--- config.mk ---
export PLATFORM = asap7
export DESIGN_NAME = control_flat
export DESIGN_NICKNAME = d
export VERILOG_FILES = /design/src/rtl/control_pkg.sv /design/src/rtl/control_if.sv /design/src/rtl/control.sv /design/src/flat_wrapper.sv
export SDC_FILE = /design/constraint.sdc
export NUM_CORES = 1
export LEC_CHECK = 0
export BUFFER_PORTS_ARGS = -buffer_cell BUFx4_ASAP7_75t_R
export CORE_MARGIN = 1.5
export CORE_UTILIZATION = 44
export CORNER = BC
export CTS_CLUSTER_SIZE = 28
export DETAILED_ROUTE_END_ITERATION = 7
export GPL_TIMING_DRIVEN = 1
export PLACE_DENSITY = 0.81
export SLEW_MARGIN = 40
export SYNTH_ARGS = -nofsm -noshare
export SYNTH_HDL_FRONTEND = slang
export SYNTH_SLANG_ARGS = --single-unit
--- constraint.sdc ---
# times in ps, capacitances in fF
create_clock -name clk -period 150 [get_ports clk]
set_input_delay 7.5 -clock clk [delete_from_list [all_inputs] [get_ports clk]]
set_output_delay 7.5 -clock clk [all_outputs]
set_load 1 [all_outputs]
--- src/rtl/control_pkg.sv ---
// lc3b_types: LC-3b opcode and ALU operation types shared by control and datapath
package lc3b_types;
  typedef enum logic [3:0] {
    op_br  = 4'b0000, op_add = 4'b0001, op_ldb = 4'b0010, op_stb = 4'b0011,
    op_jsr = 4'b0100, op_and = 4'b0101, op_ldr = 4'b0110, op_str = 4'b0111,
    op_rti = 4'b1000, op_not = 4'b1001, op_ldi = 4'b1010, op_sti = 4'b1011,
    op_jmp = 4'b1100, op_shf = 4'b1101, op_lea = 4'b1110, op_trap = 4'b1111
  } lc3b_opcode;
  typedef enum logic [2:0] {
    alu_add, alu_and, alu_not, alu_pass, alu_sll, alu_srl, alu_sra
  } lc3b_aluop;
endpackage

--- src/rtl/control_if.sv ---
// control_if: control <-> datapath/memory bundle; master = control unit, slave = datapath side
//   opcode, branch_enable, mem_resp : datapath/memory -> control
//   load_*, *mux_sel, aluop         : control -> datapath
//   mem_read, mem_write, mem_byte_enable : control -> memory
interface control_if;
  import lc3b_types::*;
  lc3b_opcode opcode;
  logic branch_enable, mem_resp;
  logic load_pc, load_ir, load_regfile, load_mar, load_mdr, load_cc;
  logic pcmux_sel, storemux_sel, alumux_sel, regfilemux_sel, marmux_sel, mdrmux_sel;
  lc3b_aluop aluop;
  logic mem_read, mem_write;
  logic [1:0] mem_byte_enable;
  modport master (
    input  opcode, branch_enable, mem_resp,
    output load_pc, load_ir, load_regfile, load_mar, load_mdr, load_cc,
           pcmux_sel, storemux_sel, alumux_sel, regfilemux_sel, marmux_sel, mdrmux_sel,
           aluop, mem_read, mem_write, mem_byte_enable
  );
  modport slave (
    output opcode, branch_enable, mem_resp,
    input  load_pc, load_ir, load_regfile, load_mar, load_mdr, load_cc,
           pcmux_sel, storemux_sel, alumux_sel, regfilemux_sel, marmux_sel, mdrmux_sel,
           aluop, mem_read, mem_write, mem_byte_enable
  );
endinterface

--- src/rtl/control.sv ---
// control: LC-3b multicycle Moore controller; clk, async active-low rst_n, bus (control_if.master)
module control
  import lc3b_types::*;
(
  input  logic clk,
  input  logic rst_n,
  control_if.master bus
);
  typedef enum logic [3:0] {
    fetch1, fetch2, fetch3, decode, s_add, s_and, s_not, s_br, s_br_taken,
    s_calc_addr, s_ldr1, s_ldr2, s_str1, s_str2
  } state_t;
  state_t state, next_state;
  always_ff @(posedge clk or negedge rst_n)
    if (!rst_n) state <= fetch1;
    else state <= next_state;
  // Outputs depend on state only, so an async reset shows FETCH1 values at once.
  always_comb begin
    next_state = state;
    bus.load_pc = 1'b0;
    bus.load_ir = 1'b0;
    bus.load_regfile = 1'b0;
    bus.load_mar = 1'b0;
    bus.load_mdr = 1'b0;
    bus.load_cc = 1'b0;
    bus.pcmux_sel = 1'b0;
    bus.storemux_sel = 1'b0;
    bus.alumux_sel = 1'b0;
    bus.regfilemux_sel = 1'b0;
    bus.marmux_sel = 1'b0;
    bus.mdrmux_sel = 1'b0;
    bus.aluop = alu_add;
    bus.mem_read = 1'b0;
    bus.mem_write = 1'b0;
    bus.mem_byte_enable = 2'b11;
    case (state)
      fetch1: begin
        bus.marmux_sel = 1'b1;
        bus.load_mar = 1'b1;
        bus.load_pc = 1'b1;
        next_state = fetch2;
      end
      fetch2, s_ldr1: begin
        bus.mem_read = 1'b1;
        bus.mdrmux_sel = 1'b1;
        bus.load_mdr = 1'b1;
        if (bus.mem_resp) next_state = state == fetch2 ? fetch3 : s_ldr2;
      end
      fetch3: begin
        bus.load_ir = 1'b1;
        next_state = decode;
      end
      decode:
        case (bus.opcode)
          op_add:         next_state = s_add;
          op_and:         next_state = s_and;
          op_not:         next_state = s_not;
          op_br:          next_state = s_br;
          op_ldr, op_str: next_state = s_calc_addr;
          default:        next_state = fetch1;
        endcase
      s_add, s_and, s_not: begin
        bus.aluop = state == s_add ? alu_add : state == s_and ? alu_and : alu_not;
        bus.load_regfile = 1'b1;
        bus.load_cc = 1'b1;
        next_state = fetch1;
      end
      s_br: next_state = bus.branch_enable ? s_br_taken : fetch1;
      s_br_taken: begin
        bus.pcmux_sel = 1'b1;
        bus.load_pc = 1'b1;
        next_state = fetch1;
      end
      s_calc_addr: begin
        bus.alumux_sel = 1'b1;
        bus.load_mar = 1'b1;
        next_state = bus.opcode == op_ldr ? s_ldr1 : s_str1;
      end
      s_ldr2: begin
        bus.regfilemux_sel = 1'b1;
        bus.load_regfile = 1'b1;
        bus.load_cc = 1'b1;
        next_state = fetch1;
      end
      s_str1: begin
        bus.storemux_sel = 1'b1;
        bus.aluop = alu_pass;
        bus.load_mdr = 1'b1;
        next_state = s_str2;
      end
      s_str2: begin
        bus.mem_write = 1'b1;
        if (bus.mem_resp) next_state = fetch1;
      end
      default: next_state = fetch1;
    endcase
  end
endmodule

--- src/flat_wrapper.sv ---
// flat-port wrapper written by rule: the top's interface ports become plain ports
module control_flat import lc3b_types::*;
  (clk, rst_n, bus_opcode, bus_branch_enable, bus_mem_resp, bus_load_pc, bus_load_ir, bus_load_regfile, bus_load_mar, bus_load_mdr, bus_load_cc, bus_pcmux_sel, bus_storemux_sel, bus_alumux_sel, bus_regfilemux_sel, bus_marmux_sel, bus_mdrmux_sel, bus_aluop, bus_mem_read, bus_mem_write, bus_mem_byte_enable);
  control_if bus_i ();
  input  logic clk;
  input  logic rst_n;
  input wire logic [$bits(bus_i.opcode)-1:0] bus_opcode;
  input wire logic [$bits(bus_i.branch_enable)-1:0] bus_branch_enable;
  input wire logic [$bits(bus_i.mem_resp)-1:0] bus_mem_resp;
  output wire logic [$bits(bus_i.load_pc)-1:0] bus_load_pc;
  output wire logic [$bits(bus_i.load_ir)-1:0] bus_load_ir;
  output wire logic [$bits(bus_i.load_regfile)-1:0] bus_load_regfile;
  output wire logic [$bits(bus_i.load_mar)-1:0] bus_load_mar;
  output wire logic [$bits(bus_i.load_mdr)-1:0] bus_load_mdr;
  output wire logic [$bits(bus_i.load_cc)-1:0] bus_load_cc;
  output wire logic [$bits(bus_i.pcmux_sel)-1:0] bus_pcmux_sel;
  output wire logic [$bits(bus_i.storemux_sel)-1:0] bus_storemux_sel;
  output wire logic [$bits(bus_i.alumux_sel)-1:0] bus_alumux_sel;
  output wire logic [$bits(bus_i.regfilemux_sel)-1:0] bus_regfilemux_sel;
  output wire logic [$bits(bus_i.marmux_sel)-1:0] bus_marmux_sel;
  output wire logic [$bits(bus_i.mdrmux_sel)-1:0] bus_mdrmux_sel;
  output wire logic [$bits(bus_i.aluop)-1:0] bus_aluop;
  output wire logic [$bits(bus_i.mem_read)-1:0] bus_mem_read;
  output wire logic [$bits(bus_i.mem_write)-1:0] bus_mem_write;
  output wire logic [$bits(bus_i.mem_byte_enable)-1:0] bus_mem_byte_enable;
  assign bus_i.opcode = bus_opcode;
  assign bus_i.branch_enable = bus_branch_enable;
  assign bus_i.mem_resp = bus_mem_resp;
  assign bus_load_pc = bus_i.load_pc;
  assign bus_load_ir = bus_i.load_ir;
  assign bus_load_regfile = bus_i.load_regfile;
  assign bus_load_mar = bus_i.load_mar;
  assign bus_load_mdr = bus_i.load_mdr;
  assign bus_load_cc = bus_i.load_cc;
  assign bus_pcmux_sel = bus_i.pcmux_sel;
  assign bus_storemux_sel = bus_i.storemux_sel;
  assign bus_alumux_sel = bus_i.alumux_sel;
  assign bus_regfilemux_sel = bus_i.regfilemux_sel;
  assign bus_marmux_sel = bus_i.marmux_sel;
  assign bus_mdrmux_sel = bus_i.mdrmux_sel;
  assign bus_aluop = bus_i.aluop;
  assign bus_mem_read = bus_i.mem_read;
  assign bus_mem_write = bus_i.mem_write;
  assign bus_mem_byte_enable = bus_i.mem_byte_enable;
  control u_core (.clk(clk), .rst_n(rst_n), .bus(bus_i));
endmodule
[Word level (Yosys, flattened, before mapping)]
Cells that the tools add are included.
Operators by class
  reduce and logical (&&, ||, !) cells: 10
  multiplexer cells: 22
  eq/ne operators: 20
Operator list (count)
  4-bit case mux with 8 select lines: 1
  4-bit by 3-bit equality test with 1-bit output (second input constant): 7
  4-bit equality test (second input constant): 7
  4-bit case mux with 5 select lines: 1
  4-bit two-way mux: 4
  1-bit two-way mux: 12
  4-bit by 1-bit equality test with 1-bit output (second input constant): 2
  4-bit by 2-bit equality test with 1-bit output (second input constant): 2
  4-bit logical NOT: 2
  2-bit OR reduction: 4
  3-bit two-way mux: 2
  3-bit case mux with 2 select lines: 1
  3-bit OR reduction: 2
  2-bit inequality test (second input constant): 2
  4-bit OR reduction: 1
  2-bit two-way mux: 1
  2-bit AND reduction: 1
Storage, ports and cells
  output and inout bits: 19
  register bits after elaboration: 4
  logic and storage cells: 53
  bits of input ports: 8

[Longest topological paths before layout]
  depth after elaboration: 4
  depth in mapped cells: 6
  depth with buffers taken out: 5

[Least setup slack after synthesis]
No wires, ideal clock.
  path kind: reg2reg
  from: register u_core.state[0]
  to: register u_core.state[1]
  data required time: 134.9 ps
  data arrival time: 155.8 ps
  cell stages (with the launch flop): 6
  slack: -20.9 ps
  path buffers: 0
  setup time: 15.1 ps
  period minus slack after synthesis: 170.9 ps
  path through: DFFASRHQNx1 OR3x1 OR4x1 OA211x2 OA211x2 AOI21x1
On the way
  longest elaborated chain between the ends: 4
  elaborated cells on any way between the ends: 14
  classes of those cells: eq/ne: 10; mux: 1; reduce/logical: 3
RTL lines
  from (decl): line control.sv:13  | state_t state, next_state;
  from (signal assigned): line control.sv:15  | if (!rst_n) state <= fetch1;
  from (signal assigned): line control.sv:16  | else state <= next_state;
  4-bit equality test or 4-bit by 1-bit equality test with 1-bit output (tied branches): line control.sv:36  | case (state)
  2-bit OR reduction: line control.sv:36
  2-bit inequality test (no line)
  2-bit AND reduction (no line)
Several ways; a longest one is shown, not always the timed one.
A chain may end at the register's enable or synchronous reset.

[Worst setup path after layout]
  from: register u_core.state[1]
  to: register u_core.state[1]
The elaborated chain is that of the path after synthesis.

==> impl_metrics.tcl <==
set metrics [dict create \
    post_synth_inst_count 79 \
    timing.fmax_ghz 5.60 \
    postSynthAreaPerCell_um2 0.110 \
    max-clock-path-buffers 2 \
    timing.critical_path.required_ps 162 \
    period_share_pct 119 \
    powerDensity_nw_per_um2 59300 \
    outcome "complete, but fails checks" \
    filler_cell_count 78 \
    first_global_vias 906 \
    cts_tree "done" \
    final_common_cell "BUFx3" \
    power.switching_fraction_pct 36.7 \
    die_area_um2 55.4 \
    top_register "u_core.state" \
    syn_to_final_growth_pct 89.1 \
    power.internal_mw 0.615 \
    wl_m4_um 23 \
    synth_area_um2 8.68 \
    crit_path_start_kind "flip-flop" \
    timing.final.hold_violations 0 \
    share_comb_of_total_power_pct 87.7 \
    cap_violations 0 \
    total_leakage_power_nw 12.4 \
    grt_pass1_wl_um 427 \
    route.final.wire_length_um 287 \
    drt_pre_antenna_iters 2 \
    arrival_ps 191 \
    route.antenna.remaining_nets 0 \
    count_of_final_max_slew_check_failures 0 \
    post-route-min-period_ps 179 \
    p_seq_share_pct 7.9 \
    drt-initial-drc-count 13 \
    report.final.setup_viol 20 \
    largestRegisters "u_core.state (4)" \
    cts_inserted_buffers 3 \
    hpwlAfterDp_um 197 \
    final_cells 171 \
    cts_num_sinks 4 \
    gp_congestion 0.491 \
    track_usage_pct 6.08 \
    die_width_um 7.44 \
    worst_setup_path_end_kind "flip-flop" \
    synth.distinct_cells 32 \
    largest_clock_skew_in_the_final_design_ps 1.10 \
    diodes 0 \
    synth_area_leaders "DFFASRHQNx1, AND2x2, INVx1, XOR2x2, OA211x2" \
    routedWlPerCell_um 1.68 \
    clock_power_share_pct 4.4 \
    h-tree-depth 1 \
    design.portCount 27 \
    criticalPathCategory "flip-flop to flip-flop" \
    insertion_delay_ps 26 \
    synth.ff_latch_count 4 \
    synthDominantCellAreaShare_pct 17.5 \
    wl_m2_um 95 \
    grt_start_max_net_pins 8 \
    share_of_cells_above_drive_strength_1_pct 68.3 \
    post-synth-top-area-cell "DFFASRHQNx1" \
    floorplan.core_area_um2 19.1 \
    timing.critical_path.fanout_max 4 \
    ff2ff_path_depth 5 \
    synth_seq_area_share_pct 17.5 \
    die_height_um 7.44 \
    num-nets-final 149 \
    worst_path_setup_slack_after_routing_ps -28.7 \
    switching_power_mw 0.357 \
    worstHoldPathType "input pin to asynchronous set/reset pin" \
    violations "setup timing" \
    worstMarginPinSlew_ps 28.6 \
    m3_wirelength_um 155 \
    placedCellCount 152 \
    post-route-drc-count 0 \
    route.detailed.vias_per_inst 5.61 \
    port_buffers 23 \
    cts-root-buf "BUFx2" \
    yosys_warnings 1 \
    globalRoute.totalOverflow 0 \
    vias 960 \
    cts.reportedPaths.clkPinSlew_ps 7 \
    postLayoutCoreUtil_pct 85.7 \
    largest_register_ffs 4 \
    most-common-layout-cells "BUFx3, BUFx6f, BUFx4" \
    rsz_0062_raised_after_global_routing "true" \
    start_util_pct 45.3 \
    max_slew_margin_pct 91.1 \
    vdd_ir_drop_max_uv 16900 \
    placement_rows 16 \
]
Yosys cell counts (all sizes together):
| cell type | count |
|---|---|
| AND2 | 7 |
| AND3 | 5 |
| AND4 | 1 |
| AO21 | 5 |
| AO22 | 1 |
| AO221 | 1 |
| AO32 | 3 |
| AOI21 | 2 |
| AOI22 | 1 |
| BUF | 9 |
| DFFASRHQN | 4 |
| INV | 13 |
| MAJ | 1 |
| NAND2 | 2 |
| NOR2 | 3 |
| OA21 | 3 |
| OA211 | 4 |
| OR2 | 1 |
| OR3 | 4 |
| OR4 | 3 |
| TIEHI | 1 |
| TIELO | 1 |
| XNOR2 | 1 |
| XOR2 | 3 |
metal layers:
layer	part of all wire (%)	global-route usage (%)	vias to the layer above
M6	0	0	0
M2	33	10.1	500
M5	4.2	2.95	0
M3	54	14.3	68
M1	-	-	378
M7	0	0	-
M4	8.0	1.81	14
path summary, 6_finish.rpt:
| path | start | end | slack (ps) |
|---|---|---|---|
| worst max-delay path | u_core.state[1] | u_core.state[1] | -29 |
| worst min register to register | u_core.state[1] | u_core.state[0] | 71 |
| min in group clk | bus_mem_resp | u_core.state[1] | 7 |
| worst min-delay path | rst_n | u_core.state[0] | 4 |
| max in group asynchronous | rst_n | u_core.state[2] | 135 |
| worst max register to register | u_core.state[1] | u_core.state[1] | -29 |
metrics by stage:
step	power (mW)	worst slack (ps)	hold slack (ps)	area (um2)	setup TNS, ps
after floorplan	0.456	-19.5	-9.40	8.86	-21.9
after global placement	0.686	-23.7	5.79	13.2	-68.3
after detailed placement	0.691	-27.7	6.40	13.2	-76.6
after CTS	0.891	-27.5	3.91	15.6	-317
after global routing	0.998	-32.2	3.71	16.4	-490
final	0.972	-28.7	3.83	16.4	-413
cell type report:
cell class,count,area [um2],share of cell area [%]
Tap cell,32,0.933,5.69
Multi-Input combinational cell,51,5.96,36.4
Clock buffer,3,0.219,1.33
Tie cell,7,0.306,1.87
Timing Repair Buffer,61,6.72,41.0
Sequential cell,4,1.52,9.24
Inverter,13,0.744,4.53
worst max-delay path, stage by stage, from the launching register on:
cell and delay, ps:
DFFASRHQNx1 48, OR3x1 27, OR4x1 25, OA211x2 26, OA211x2 28, AOI21x1 10
what timing repair did:
item | 4_1_cts | 5_1_grt
endpoints found under the setup margin | 20 | 20
pin swaps | 18 | 14
hold buffers | 2 | 0
hold endpoints to repair | 4 | 0
gates cloned | 0 | 0
resized for setup | 42 | 10
setup buffers | 12 | 5
power by group through the flow:
stage	logic (mW)	registers [mW]	clock network (mW)
global route	0.874	0.0784	0.0458
detailed placement	0.607	0.0850	0
finish	0.853	0.0771	0.0427
global placement	0.602	0.0842	0
floorplan	0.381	0.0755	0
CTS	0.772	0.0761	0.0428
logic make-up (layout without fill, tap and decap cells):
| group | Yosys count | count (layout) | synth area share (%) |
|---|---|---|---|
| AND/OR/NAND/NOR | 26 | 26 | 28.9 |
| buffers and inverters | 22 | 77 | 18.2 |
| AO/OA/AOI/OAI | 20 | 20 | 25.5 |
| XOR/XNOR | 4 | 4 | 7.39 |
| flip-flops | 4 | 4 | 17.5 |
| other | 2 | 7 | 1.01 |
| adder cells (fa/ha/maj) | 1 | 1 | 1.51 |
Power figures use the tool's default switching activity.
